`config.mk`:
```
export PLATFORM = asap7
export DESIGN_NAME = button_event_arbiter
export DESIGN_NICKNAME = d
export VERILOG_FILES = /design/src/rtl/button_event_arbiter.sv
export SDC_FILE = /design/constraint.sdc
export NUM_CORES = 1
export LEC_CHECK = 0
export ABC_AREA = 0
export BUFFER_PORTS_ARGS = -buffer_cell BUFx2_ASAP7_75t_R
export CAP_MARGIN = 20
export CORE_ASPECT_RATIO = 2
export CORE_MARGIN = 1.5
export CORE_UTILIZATION = 60
export CORNER = TC
export CTS_BUF_LIST = BUFx4_ASAP7_75t_R
export CTS_CLUSTER_SIZE = 28
export DETAILED_ROUTE_END_ITERATION = 10
export PLACE_DENSITY_LB_ADDON = 0.2
export SYNTH_ARGS = -nofsm -noshare
export SYNTH_HDL_FRONTEND = slang
export SYNTH_SLANG_ARGS = --single-unit
```
`constraint.sdc`:
```
# times in ps, capacitances in fF
create_clock -name clk -period 1900 [get_ports clk]
set_input_delay 0 -clock clk [delete_from_list [all_inputs] [get_ports clk]]
set_output_delay 0 -clock clk [all_outputs]
set_load 1 [all_outputs]
```
`src/rtl/button_event_arbiter.sv`:
```
`default_nettype none
// ============================================================================
// Module      : button_event_arbiter
// Description : Four-channel button front end. Each channel is synchronised,
//               debounced and classified as a short or long press; the
//               resulting events are queued one-deep per channel and handed
//               to a single consumer through a round-robin valid/ready port.
// Revision    : 1.0 - initial release
// ============================================================================
module button_event_arbiter #(
  parameter logic [15:0] DEBOUNCE_CYCLES = 16'h000F,
  parameter logic [23:0] LONG_CYCLES     = 24'd1000
) (
  input  logic       clk,
  input  logic       reset,
  input  logic [3:0] buttonRaw,
  input  logic       event_ready,
  output logic       event_valid,
  output logic [1:0] event_id,
  output logic       event_long,
  output logic [3:0] overrun
);

  typedef enum logic [1:0] {
    ST_IDLE      = 2'd0,
    ST_HELD      = 2'd1,
    ST_LONG_DONE = 2'd2
  } press_state_t;

  localparam int c_NUM_CH = 4;

  // Per-channel press reports, one-cycle pulses from each channel FSM.
  logic [3:0] w_post;
  logic [3:0] w_post_long;

  // Event queue (one slot per channel) and arbiter state.
  logic [3:0] r_pending;
  logic [3:0] r_type;
  logic [3:0] r_overrun;
  logic [3:0] w_accept;
  logic       r_event_valid;
  logic [1:0] r_event_id;
  logic       r_event_long;
  logic [1:0] r_last;
  logic       w_found;
  logic [1:0] w_sel;

  genvar gi;
  generate
    for (gi = 0; gi < c_NUM_CH; gi++) begin : g_chan
      logic         r_sync0;
      logic         r_sync1;
      logic [15:0]  r_stab_cnt;
      logic         r_deb;
      logic [23:0]  r_hold_cnt;
      press_state_t r_state;
      logic         r_post;
      logic         r_post_long;
      logic         w_load;
      logic         w_rise;
      logic         w_fall;

      // The debounced level follows the synchronised input once it has been
      // stable long enough; rise/fall mark the edge on which it changes.
      assign w_load = (r_stab_cnt == DEBOUNCE_CYCLES);
      assign w_rise = w_load &  r_sync1 & ~r_deb;
      assign w_fall = w_load & ~r_sync1 &  r_deb;

      // Two-flop synchroniser plus stability counter and debounced level.
      // The counter parks at the threshold so a long stable level never
      // wraps around.
      always_ff @(posedge clk or posedge reset) begin
        if (reset) begin
          r_sync0    <= 1'b0;
          r_sync1    <= 1'b0;
          r_stab_cnt <= 16'd0;
          r_deb      <= 1'b0;
        end else begin
          r_sync0 <= buttonRaw[gi];
          r_sync1 <= r_sync0;
          if (r_sync0 != r_sync1) begin
            r_stab_cnt <= 16'd0;
          end else if (r_stab_cnt != DEBOUNCE_CYCLES) begin
            r_stab_cnt <= r_stab_cnt + 16'd1;
          end
          if (w_load) begin
            r_deb <= r_sync1;
          end
        end
      end

      // Press classifier: measures how long the debounced level stays high
      // and reports exactly one short or long event per press.
      always_ff @(posedge clk or posedge reset) begin
        if (reset) begin
          r_state     <= ST_IDLE;
          r_hold_cnt  <= 24'd0;
          r_post      <= 1'b0;
          r_post_long <= 1'b0;
        end else begin
          r_post      <= 1'b0;
          r_post_long <= 1'b0;
          case (r_state)
            ST_IDLE: begin
              if (w_rise) begin
                r_hold_cnt <= 24'd0;
                r_state    <= ST_HELD;
              end
            end
            ST_HELD: begin
              if (r_hold_cnt == LONG_CYCLES) begin
                r_post      <= 1'b1;
                r_post_long <= 1'b1;
                // A release coinciding with the long threshold needs no
                // further wait for a falling edge.
                r_state     <= w_fall ? ST_IDLE : ST_LONG_DONE;
              end else if (w_fall) begin
                r_post      <= 1'b1;
                r_post_long <= 1'b0;
                r_state     <= ST_IDLE;
              end else begin
                r_hold_cnt <= r_hold_cnt + 24'd1;
              end
            end
            ST_LONG_DONE: begin
              if (w_fall) begin
                r_state <= ST_IDLE;
              end
            end
            default: begin
              r_state <= ST_IDLE;
            end
          endcase
        end
      end

      assign w_post[gi]      = r_post;
      assign w_post_long[gi] = r_post_long;
    end
  endgenerate

  // Decode which channel's slot the consumer is emptying this cycle.
  always_comb begin
    w_accept = 4'b0000;
    if (r_event_valid && event_ready) begin
      w_accept[r_event_id] = 1'b1;
    end
  end

  // One-deep event slot per channel; a new report landing on a full slot
  // that is not being drained is dropped and flagged as overrun.
  always_ff @(posedge clk or posedge reset) begin
    if (reset) begin
      r_pending <= 4'b0000;
      r_type    <= 4'b0000;
      r_overrun <= 4'b0000;
    end else begin
      for (int i = 0; i < c_NUM_CH; i++) begin
        if (w_post[i]) begin
          if (r_pending[i] && !w_accept[i]) begin
            r_overrun[i] <= 1'b1;
          end else begin
            r_pending[i] <= 1'b1;
            r_type[i]    <= w_post_long[i];
          end
        end else if (w_accept[i]) begin
          r_pending[i] <= 1'b0;
        end
      end
    end
  end

  // Round-robin search starting just after the last granted channel.
  always_comb begin
    logic [1:0] w_idx;
    w_found = 1'b0;
    w_sel   = 2'd0;
    w_idx   = 2'd0;
    for (int k = 1; k <= c_NUM_CH; k++) begin
      w_idx = r_last + k[1:0];
      if (!w_found && r_pending[w_idx]) begin
        w_found = 1'b1;
        w_sel   = w_idx;
      end
    end
  end

  // Output register: holds the presented event until accepted, then leaves
  // one idle cycle before the next grant so the slot clear is visible.
  always_ff @(posedge clk or posedge reset) begin
    if (reset) begin
      r_event_valid <= 1'b0;
      r_event_id    <= 2'd0;
      r_event_long  <= 1'b0;
      r_last        <= 2'd3;
    end else if (r_event_valid) begin
      if (event_ready) begin
        r_event_valid <= 1'b0;
      end
    end else if (w_found) begin
      r_event_valid <= 1'b1;
      r_event_id    <= w_sel;
      r_event_long  <= r_type[w_sel];
      r_last        <= w_sel;
    end
  end

  assign event_valid = r_event_valid;
  assign event_id    = r_event_id;
  assign event_long  = r_event_long;
  assign overrun     = r_overrun;

endmodule
`default_nettype wire

```
## After elaboration in Yosys (flattened, before gate mapping)

Cells that the tools add are included.
W data, S select, Z words.

| cells by class | value |
|---|---|
| add/sub/neg operators | 11 |
| magnitude comparators | 7 |
| equal/unequal tests | 40 |
| muxes and demuxes | 100 |
| bitwise gates (word level) | 29 |
| reductions and logical operators | 49 |

Operators by type and width:

| operator | number |
|---|---|
| $mux W24 | 12 |
| $pmux W24 S2 | 4 |
| $mux W16 | 8 |
| $add A24 B1 Y24 const B | 4 |
| $eq A24 B10 Y1 const B | 4 |
| $add A16 B1 Y16 const B | 4 |
| $eq A16 B4 Y1 const B | 4 |
| $ne A16 B4 Y1 const B | 4 |
| $mux W1 | 45 |
| $mux W2 | 20 |
| $ne A2 B2 Y1 const B | 16 |
| $reduce_and A2 Y1 | 13 |
| $pmux W2 S3 | 4 |
| $reduce_bool A2 Y1 | 12 |
| $lt A2 B3 Y1 const B | 6 |
| $and A1 B1 Y1 | 16 |
| $reduce_and A4 Y1 | 4 |
| $not A1 Y1 | 13 |
| $bmux W1 S2 | 5 |
| $logic_and A1 B1 Y1 | 9 |
| $eq A2 B1 Y1 const B | 4 |
| $eq A2 B2 Y1 const B | 4 |
| $logic_not A2 Y1 | 4 |
| $logic_not A1 Y1 | 7 |
| other kinds (6) | 10 |

| word-level totals | value |
|---|---|
| bits in registers | 206 |
| bits of input ports | 7 |
| output and inout port bits | 8 |
| logic and storage cells | 284 |

## Logic depth before layout (Yosys ltp)

Gate-level depths: netlist of run 1.

| logic depth | value |
|---|---|
| word-level depth | 15 |
| depth in mapped cells | 10 |
| depth with buffers taken out | 7 |

## Worst setup path after synthesis of run 1

Ideal clock, no wire load.

| timing path | value |
|---|---|
| path type | reg-to-reg |
| start | register g_chan[3].r_stab_cnt[2] |
| end | register g_chan[3].r_stab_cnt[15] |
| library setup time | 18.8 ps |
| arrival | 342.9 ps |
| data required time | 1,881.2 ps |
| slack | 1,538.3 ps |
| cell stages (with the launch flop) | 7 |
| buffers on the path | 0 |
| clock period less this slack | 361.7 ps |
| cells stage by stage | DFFASRHQNx1 OR5x1 OR5x1 OR5x1 OR3x1 XOR2x2 AND2x2 |

| on the way | value |
|---|---|
| longest elaborated chain between the ends | 3 |
| elaborated cells between the ends (all ways) | 5 |
| classes of those cells | add/sub: 1; eq/ne: 1; mux: 2; reduce/logical: 1 |

Ends and longest elaborated chain:

| what | line | source |
|---|---|---|
| start: declaration | 53 | `logic [15:0] r_stab_cnt;` |
| start signal: assignment | 84 | `r_stab_cnt <= r_stab_cnt + 16'd1;` |
| $add A16 B1 Y16 | 84 |  |
| $mux W16 | 83 | `end else if (r_stab_cnt != DEBOUNCE_CYCLES) begin` |
| $mux W16 | 81 | `if (r_sync0 != r_sync1) begin` |

Several ways; a longest one is shown, not always the timed one. The select of a mux whose other input is x is not followed.
A chain may end at the register's enable or synchronous reset.

## Worst setup path in the final report of run 1

| timing path | value |
|---|---|
| start | register g_chan[3].r_stab_cnt[6] |
| end | register g_chan[3].r_hold_cnt[9] |

| on the way | value |
|---|---|
| longest elaborated chain between the ends | 5 |
| elaborated cells between the ends (all ways) | 8 |
| classes of those cells | eq/ne: 3; bitwise: 4; reduce/logical: 1 |

Ends and longest elaborated chain:

| what | line | source |
|---|---|---|
| $eq A16 B4 Y1 * | 65 | `assign w_load = (r_stab_cnt == DEBOUNCE_CYCLES);` |
| $and A1 B1 Y1, on equally long branches (2 in a row) | 67, 66 |  |
| $ne A2 B2 Y1 (no line) | - |  |
| $reduce_and A4 Y1 (no line) * | - |  |
| end signal: assignment | 122 | `r_hold_cnt <= r_hold_cnt + 24'd1;` |
| end: declaration | 55 | `logic [23:0] r_hold_cnt;` |

Mark *: on every way between the ends. The rest lies on a longest branch, timed or not.

==> results of run 1 <==
-- cells in the mapped netlist (31+ instances only) --
cell type | n | share of area
NAND2x1 | 52 | 0.029
DFFASRHQNx1 | 206 | 0.49
OAI21x1 | 75 | 0.055
BUFx2 | 31 | 0.014
OR3x1 | 83 | 0.046
NOR2x1 | 32 | 0.018
AND2x2 | 50 | 0.027
INVx1 | 84 | 0.023
OA211x2 | 32 | 0.023
AND3x1 | 84 | 0.046
AND4x1 | 40 | 0.026
OR2x2 | 46 | 0.025
OA21x2 | 34 | 0.022
AO21x1 | 33 | 0.018
-- power breakdown --
part	switching, W	leakage, nW	internal [W]	total [W]
clock network	0.0000457	6.36	0.0000470	0.0000926
logic	0.0000194	92.2	0.0000119	0.0000314
registers	0.00000621	30.0	0.0000806	0.0000869
-- worst paths after layout --
check,end,slack [ps],cells past startpoint
max,g_chan[3].r_hold_cnt[9],1435,7
min,g_chan[1].r_hold_cnt[4],4,7
max reg2reg,g_chan[3].r_hold_cnt[9],1435,7
min reg2reg,g_chan[0].r_sync1,52,1
max in group asynchronous,r_last[1],1710,7
min in group clk,g_chan[2].r_sync0,10,7
-- through the flow --
step / util / setup WS [ps] / hold WS [ps] / std cells / total power (W)
floorplan: - / 1116 / -10.4 / 1254 / 0.000115
global placement: 0.659 / 1453 / 5.45 / 1398 / 0.000118
detailed placement: 0.659 / 1441 / 5.52 / 1398 / 0.000118
CTS: 0.691 / 1439 / 3.37 / 1490 / 0.000212
global route: 0.691 / 1423 / 2.06 / 1490 / 0.000219
finish: 0.691 / 1435 / 4.42 / 1490 / 0.000211
-- final cells by class --
type | instances | area, µm²
flip-flops and latches | 206 | 78.1
inverters | 86 | 3.83
well taps | 168 | 4.90
clock inverters | 8 | 0.525
multi-input cells | 717 | 74.1
fillers | 1376 | 80.3
clock buffers | 49 | 5.00
repair buffers | 50 | 3.82
tie cells | 206 | 9.01
-- logic make-up after synthesis --
logic type / count (synthesis)
other: 1
buffers and inverters: 125
XOR/XNOR: 24
AND/OR/NAND/NOR: 475
flip-flops: 206
AO/OA/AOI/OAI: 218
-- metal layers --
layer,track usage,up-vias
M3,0.228,470
M5,0.0227,0
M1,-,4080
M2,0.166,6194
M4,0.0154,58
M7,0,-
M6,0,0
-- worst register-to-register path: stages, from the launching register on --
cell,delay (ps)
DFFASRHQNx1,75
AND4x1,47
NAND3x1,15
OR5x1,83
OA21x2,76
INVx1,79
AND5x1,53
AO21x1,17
==> run_results.csv, run 1 <==
group,metric,value,unit
outcome,status,"complete, but fails checks",
outcome,violations,"max-slew violations",
route,routed_wl,2810,µm
route,drt-m2-wl,846,µm
timing,worstMarginPinSlew,410,ps
critical_path,path_cells,"AND4x1 > NAND3x1 > OR5x1 > OA21x2 > INVx1 > AND5x1 > AO21x1",
place,placed_area,171,µm²
final_layout,antennaDiodeCount,0,
timing,drv_slew,76,
yosys,yosys.area_share.adder,0,
timing,period_minus_slack,465,ps
pwr,vdd_drop_max,0.414,mV
clock_tree,clkTransAtPathRegs,19,ps
timing,grt_setup_unrepaired,"false",
floorplanning,die_w,14.5,µm
final_layout,fin_nets,1308,
route,dr_wl_m3,1730,µm
yosys,synth-xor-area-share,0.0242,
critical_path,crit_arrival,537,ps
critical_path,max_stage_delay,83,ps
clock_tree,clk_latency,93,ps
final_layout,largest_register_ffs,96,
critical_path,startpoint,"g_chan[3].r_stab_cnt[6]",
place,dpl.hpwl,2000,µm
yosys,synthArstFlopShare,1.00,
critical_path,required,1972,ps
clock_tree,cts_setup_buffers,0,
floorplanning,start_util,0.613,
critical_path,crit_path_start_kind,"flop",
yosys,synth_comb_area_leader,"simple AND/OR/NAND/NOR gates",
final_layout,drive_above_1_share,0.233,
floorplanning,die_h,26.0,µm
global_route,grt_usage,0.0905,
yosys,syn-mean-instance-area,0.152,µm²
floorplanning,dieArea,378,µm²
clock_tree,cts_tree,"built",
yosys,ys.flop_type,"DFFASRHQNx1",
clock_tree,hold_buffers,35,
global_route,grt_pass1_vias,10100,
timing,setup_viol,0,
route,maxUsedRoutingLayer,"M5",
floorplanning,core_area,260,µm²
critical_path,critPathSlowestCell,"OR5x1",
final_layout,top_register,"g_chan.r_hold_cnt",
clock_tree,cts_buffers,34,
global_route,grt_max_degree,148,
yosys,synthSimpleGateAreaFrac,0.282,
clock_tree,cts.sinks,206,
timing,period_share,0.245,
route,vias_per_cell,7.25,
global_route,grt_overflow_total,0,
route,firstDrtPassIters,4,
min_path,hp-class,"in2async",
route,drt_iter0_markers,184,
yosys,ys_seq_area_frac,0.491,
critical_path,crit-reg2reg-launch,"g_chan[3].r_stab_cnt[6]",
route,avgRoutedWirePerCell,1.89,µm
timing,hold_viol_final,0,
final_layout,final_cell_mix,"DFFASRHQNx1 (206), TIEHIx1 (206), AND3x1 (84)",
timing,max_freq,2150,MHz
timing,fin_tns_setup,0,ps
clock_tree,root_buffer,"BUFx4",
final_layout,top_regs,"g_chan.r_hold_cnt (96), g_chan.r_stab_cnt (64), g_chan.r_state (8)",
final_layout,area_delta_synth_final,12.7,%
pwr,power.leakage,129,nW
critical_path,crit_buf_inv,1,
floorplanning,rows,84,
critical_path,end_kind,"flop",
clock_tree,max-clock-path-buffers,3,
place,globalplace.congestion,0.522,
floorplanning,boundaryPins,15,
pwr,power_density,1180,nW/µm²
yosys,ys_types,36,
route,drcViolationCount,0,
final_layout,fin_area,179,µm²
yosys,synth-seq-cells,206,
global_route,grt_pass1_wl,4610,µm
critical_path,cp_top_family,"simple AND/OR/NAND/NOR gates",
route,vias,10800,
job,cap_violations,0,
critical_path,path_max_fanout,28,
clock_tree,htreeDepth,2,
yosys,ys_warn_count,1,
yosys,syn_area,159,µm²
critical_path,crit_type,"reg2reg",
yosys,synthCells,1049,
place,port_buffers,14,
route,drt.antenna.violating_nets,0,
timing,fin_skew,6.26,ps
route,wl_m4,168,µm
timing,slew_headroom,-0.280,
yosys,synth-compound-area-share,0.159,
Note: power is estimated with default switching activity, not from simulation.
==> run 2, diff against run 1 <==
- clock period: 1900 -> 490 ps (I/O delays scaled with it)
==> run 2 against run 1 <==
Compared with the run above:
- the flow now finishes without violations
- non-clock buffer count grew 10
- via count grew 1.0%
- flip-flop and latch count did not move
- wire length rose by 2.9%
- utilization rose by 0.10 points
- first-iteration DRC count up 15%
- register-to-register slack worse by 1300 ps
- final cell count rose by 0.34%
- cell area grew 0.15%
- sequential share of layout area shrank 0.064 points
==> run_results.csv, run 2 (synthesized netlist as in run 1, its figures left out) <==
group,metric,value,unit
timing,grt_setup_unrepaired,"false",
floorplanning,boundaryPins,15,
timing,hold_viol_final,0,
clock_tree,max-clock-path-buffers,3,
final_layout,top_regs,"g_chan.r_hold_cnt (96), g_chan.r_stab_cnt (64), g_chan.r_state (8)",
route,routed_wl,2890,µm
place,port_buffers,14,
final_layout,antennaDiodeCount,0,
critical_path,cp_top_family,"simple AND/OR/NAND/NOR gates",
pwr,power.leakage,129,nW
timing,fin_skew,7.23,ps
route,firstDrtPassIters,4,
critical_path,path_max_fanout,15,
timing,drv_slew,0,
pwr,p_comb_frac,0.154,
clock_tree,clkTransAtPathRegs,18,ps
pwr,power_density,4400,nW/µm²
final_layout,fill_cells,1393,
critical_path,end_kind,"flop",
pwr,vdd_drop_max,1.38,mV
critical_path,crit_type,"reg2reg",
critical_path,crit_buf_inv,1,
floorplanning,rows,84,
critical_path,required,568,ps
timing,worstMarginPinSlew,211,ps
global_route,grt_pass1_vias,10300,
clock_tree,cts_buffers,31,
timing,max_freq,2480,MHz
final_layout,final_cell_mix,"DFFASRHQNx1 (206), TIEHIx1 (206), AND3x1 (84)",
global_route,grt_overflow_total,0,
floorplanning,die_h,26.0,µm
pwr,seq_power_share,0.426,
route,wl_m4,188,µm
timing,setup_viol,0,
global_route,grt_max_degree,117,
clock_tree,htreeDepth,1,
place,dpl.hpwl,2050,µm
pwr,switching_share,0.344,
global_route,grt_usage,0.0919,
route,vias_per_cell,7.30,
route,avgRoutedWirePerCell,1.93,µm
floorplanning,dieArea,378,µm²
final_layout,postLayoutCoreUtil,0.692,
route,drt-m2-wl,881,µm
timing,period_minus_slack,402,ps
place,globalplace.congestion,0.537,
route,drt.antenna.violating_nets,0,
pwr,netSwitchingPower,0.000271,W
floorplanning,start_util,0.613,
outcome,status,"completed",
critical_path,max_stage_delay,79,ps
final_layout,area_delta_synth_final,12.9,%
final_layout,drive_above_1_share,0.236,
route,drt_iter0_markers,212,
critical_path,critPathSlowestCell,"DFFASRHQNx1",
clock_tree,cts.sinks,206,
timing,period_share,0.821,
clock_tree,cts_setup_buffers,0,
timing,timing.hold.ws,8.84,ps
final_layout,fin_nets,1315,
pwr,internal_power,0.000519,W
final_layout,top_register,"g_chan.r_hold_cnt",
floorplanning,die_w,14.5,µm
pwr,power,0.000790,W
clock_tree,cts_tree,"built",
floorplanning,core_area,260,µm²
job,cap_violations,0,
clock_tree,root_buffer,"BUFx4",
route,drcViolationCount,0,
critical_path,path_cells,"AND4x1 > NAND3x1 > OR3x1 > OA21x2 > INVx2 > AND5x1 > AO21x1",
global_route,grt_pass1_wl,4730,µm
route,vias,10900,
critical_path,r2r_slack,88,ps
timing,fin_tns_setup,0,ps
critical_path,crit_path_start_kind,"flop",
route,maxUsedRoutingLayer,"M5",
critical_path,crit_arrival,480,ps
route,dr_wl_m3,1770,µm
min_path,hp-class,"in2reg",
pwr,pwr-share-clk,0.420,
clock_tree,clk_latency,98,ps
final_layout,largest_register_ffs,96,
timing,slew_headroom,0.341,
## run 2: changes by cell type in the layout (fill, tap and decap cells not counted), sizes merged
cell,delta
INV,+1
BUF,+4
## run 2: final timing paths
path                                               from                  endpoint  cells after the start
worst max register to register  g_chan[1].r_stab_cnt[4]  g_chan[1].r_hold_cnt[19]                      7
worst max-delay path            g_chan[1].r_stab_cnt[4]  g_chan[1].r_hold_cnt[19]                      7
worst min register to register        g_chan[1].r_sync0         g_chan[1].r_sync1                      1
min in group asynchronous                         reset                 r_last[1]                      8
max in group asynchronous                         reset   g_chan[0].r_stab_cnt[5]                      9
worst min-delay path                       buttonRaw[1]         g_chan[1].r_sync0                      7
## run 2: final cells by class
class | instances | area, µm² | share of cell area
Sequential cell | 206 | 78.1 | 0.435
Multi-Input combinational cell | 717 | 74.1 | 0.413
Tie cell | 206 | 9.01 | 0.0502
Tap cell | 168 | 4.90 | 0.0273
Timing Repair Buffer | 60 | 4.68 | 0.0261
Clock buffer | 43 | 4.39 | 0.0244
Inverter | 86 | 3.85 | 0.0214
Clock inverter | 9 | 0.525 | 0.00292
## run 2: timing repair
action / in CTS / in global routing
hold buffers: 39 / 1
hold endpoints to repair: 135 / 1
endpoints found under the setup margin: 0 / 0
## run 2: power groups by stage
stage,logic [W],registers (W),clock network (W)
final,0.000122,0.000336,0.000332
after global routing,0.000129,0.000338,0.000354
after global placement,0.000112,0.000345,0
after floorplan,0.000107,0.000337,0
after CTS,0.000121,0.000336,0.000336
after detailed placement,0.000113,0.000345,0
## run 2: through the flow
stage / area [µm²] / worst slack, ps / std cells
after detailed placement: 172 / 96.8 / 1403
after floorplan: 168 / 96.6 / 1254
final: 180 / 87.5 / 1495
after CTS: 180 / 89.2 / 1494
after global placement: 172 / 100 / 1403
after global routing: 180 / 74.7 / 1495
## run 2: routing by layer
metal | track usage | vias to the layer above
M6 | 0 | 0
M2 | 0.172 | 6250
M7 | 0 | -
M5 | 0.0184 | 0
M1 | - | 4092
M3 | 0.234 | 515
M4 | 0.0131 | 55
## run 2: worst register-to-register path, stage delays in order, from the launching register on
cell and delay [ps]:
DFFASRHQNx1 79, AND4x1 49, NAND3x1 21, OR3x1 63
OA21x2 59, INVx2 46, AND5x1 50, AO21x1 17
==> run 3, diff against run 2 <==
- CORE_UTILIZATION: 60 -> 58
- clock period: 490 -> 340 ps (I/O delays scaled with it)
==> run 3 against run 2 <==
Compared with the run above:
- wire length rose by 4.8%
- non-clock buffer count up 135
- total power rose by 44%
- count of clock-buffer cells in the layout stayed put
- combinational power up 57%
- critical path depth unchanged
- cell area increased by 6.8%
- critical path type unchanged
- highest routed layer unchanged
==> run_results.csv, run 3 (synthesized netlist as in run 1, its figures left out) <==
group,metric,value,unit
outcome,status,"completed",
final_layout,antennaDiodeCount,0,
pwr,power.leakage,158,nW
final_layout,top_register,"g_chan.r_hold_cnt",
min_path,hp-class,"in2reg",
global_route,grt_overflow_total,0,
route,drcViolationCount,0,
clock_tree,max-clock-path-buffers,3,
timing,grt_setup_unrepaired,"true",
final_layout,final_cell_mix,"DFFASRHQNx1 (206), TIEHIx1 (206), BUFx3 (133)",
floorplanning,die_h,26.4,µm
global_route,grt_max_degree,71,
final_layout,fin_nets,1450,
min_path,min_path_cells,8,
final_layout,multi_input_area,74.2,µm²
route,routed_wl,3030,µm
pwr,netSwitchingPower,0.000387,W
route,firstDrtPassIters,4,
pwr,switching_share,0.340,
place,dpl.hpwl,2230,µm
floorplanning,dieArea,389,µm²
critical_path,crit_path_start_kind,"flop",
final_layout,seq_area,78.1,µm²
route,avgRoutedWirePerCell,1.86,µm
critical_path,path_max_fanout,10,
final_layout,fill_cells,1502,
place,placed_area,183,µm²
final_layout,postLayoutCoreUtil,0.708,
final_layout,area_delta_synth_final,20.5,%
critical_path,end_kind,"flop",
global_route,grt_usage,0.0951,
pwr,vdd_drop_max,2.13,mV
clock_tree,clk_latency,100,ps
job,cap_violations,0,
final_layout,fin_area,192,µm²
route,vias,11400,
critical_path,required,417,ps
route,drt.antenna.violating_nets,0,
final_layout,drive_above_1_share,0.306,
pwr,power,0.00114,W
final_layout,largest_register_ffs,96,
clock_tree,cts_buffers,31,
clock_tree,cts.sinks,206,
critical_path,crit_arrival,412,ps
clock_tree,htreeDepth,1,
final_layout,top_regs,"g_chan.r_hold_cnt (96), g_chan.r_stab_cnt (64), g_chan.r_state (8)",
clock_tree,clkTransAtPathRegs,19,ps
pwr,internal_power,0.000753,W
critical_path,worstRegToRegCells,7,
pwr,pwr-share-clk,0.410,
floorplanning,start_util,0.587,
route,vias_per_cell,6.99,
pwr,p_comb_frac,0.169,
timing,slew_headroom,0.471,
global_route,grt_pass1_wl,5030,µm
pwr,seq_power_share,0.421,
floorplanning,boundaryPins,15,
global_route,grt_pass1_vias,10900,
place,globalplace.congestion,0.535,
clock_tree,cts_tree,"built",
timing,max_freq,2990,MHz
floorplanning,rows,86,
timing,hold_viol_final,0,
critical_path,crit_type,"reg2reg",
timing,period_minus_slack,335,ps
timing,worstMarginPinSlew,169,ps
timing,period_share,0.985,
timing,setup_viol,0,
floorplanning,core_area,271,µm²
pwr,power_density,5940,nW/µm²
clock_tree,root_buffer,"BUFx4",
route,drt_iter0_markers,227,
floorplanning,die_w,14.7,µm
timing,drv_slew,0,
place,port_buffers,14,
timing,fin_skew,8.25,ps
run 3: cell count changes in the layout (fill, tap and decap cells not counted), sizes merged:
cell  previous run  this run
BUF            103       238
INV             95        90
run 3: layer usage:
metal	part of all wire	vias up	wire length, µm	GRT usage
M1	-	4357	-	-
M2	0.30	6479	898	0.178
M7	0	-	0	0
M6	0	0	0	0
M3	0.63	485	1910	0.243
M5	0.020	0	61	0.0192
M4	0.055	62	168	0.0115
run 3: final timing paths:
check	start	end	slack, ps
hold reg to reg	g_chan[3].r_sync0	g_chan[3].r_sync1	53
min in group asynchronous	reset	g_chan[3].r_hold_cnt[5]	15
setup reg to reg	g_chan[0].r_stab_cnt[4]	g_chan[0].r_hold_cnt[20]	5
setup / recovery	g_chan[0].r_stab_cnt[4]	g_chan[0].r_hold_cnt[20]	5
hold / removal	event_ready	event_valid	10
max in group asynchronous	reset	r_last[0]	213
run 3: what timing repair did:
item	4_1_cts	5_1_grt
hold endpoints to repair	173	0
gates cloned	0	0
pin swaps	0	2
endpoints found under the setup margin	5	11
hold buffers	40	0
setup buffers	0	9
run 3: power by group through the flow:
stage                     sequential, W  combinational (W)  clock (W)
final                          0.000480           0.000192   0.000467
after detailed placement       0.000492           0.000178          0
after global placement         0.000492           0.000176          0
after global routing           0.000481           0.000202   0.000498
after floorplan                0.000485           0.000155          0
after CTS                      0.000480           0.000189   0.000472
run 3: layout make-up:
class | instances | area share
Clock buffer | 43 | 0.0229
Clock inverter | 4 | 0.00122
Inverter | 86 | 0.0202
Multi-Input combinational cell | 717 | 0.387
Sequential cell | 206 | 0.407
Tap cell | 172 | 0.0262
Tie cell | 206 | 0.0470
Timing Repair Buffer | 195 | 0.0881
run 3: per-stage QoR:
step                      setup TNS (ps)  setup WS (ps)  hold slack, ps  std cells
after global routing               -1.19          -1.19            4.24       1629
after global placement                 0           4.35            5.55       1533
final                                  0           5.17            10.4       1629
after detailed placement          -0.730         -0.613            5.58       1533
after floorplan                    -15.9          -13.5           -10.4       1254
after CTS                              0           3.64            1.90       1620
run 3: critical path: stages, from the launching register on:
cell,delay [ps]
DFFASRHQNx1,69
AND4x1,41
AND5x1,45
AO32x1,30
OA21x2,39
INVx2,33
NAND2x1,26
AND3x1,27
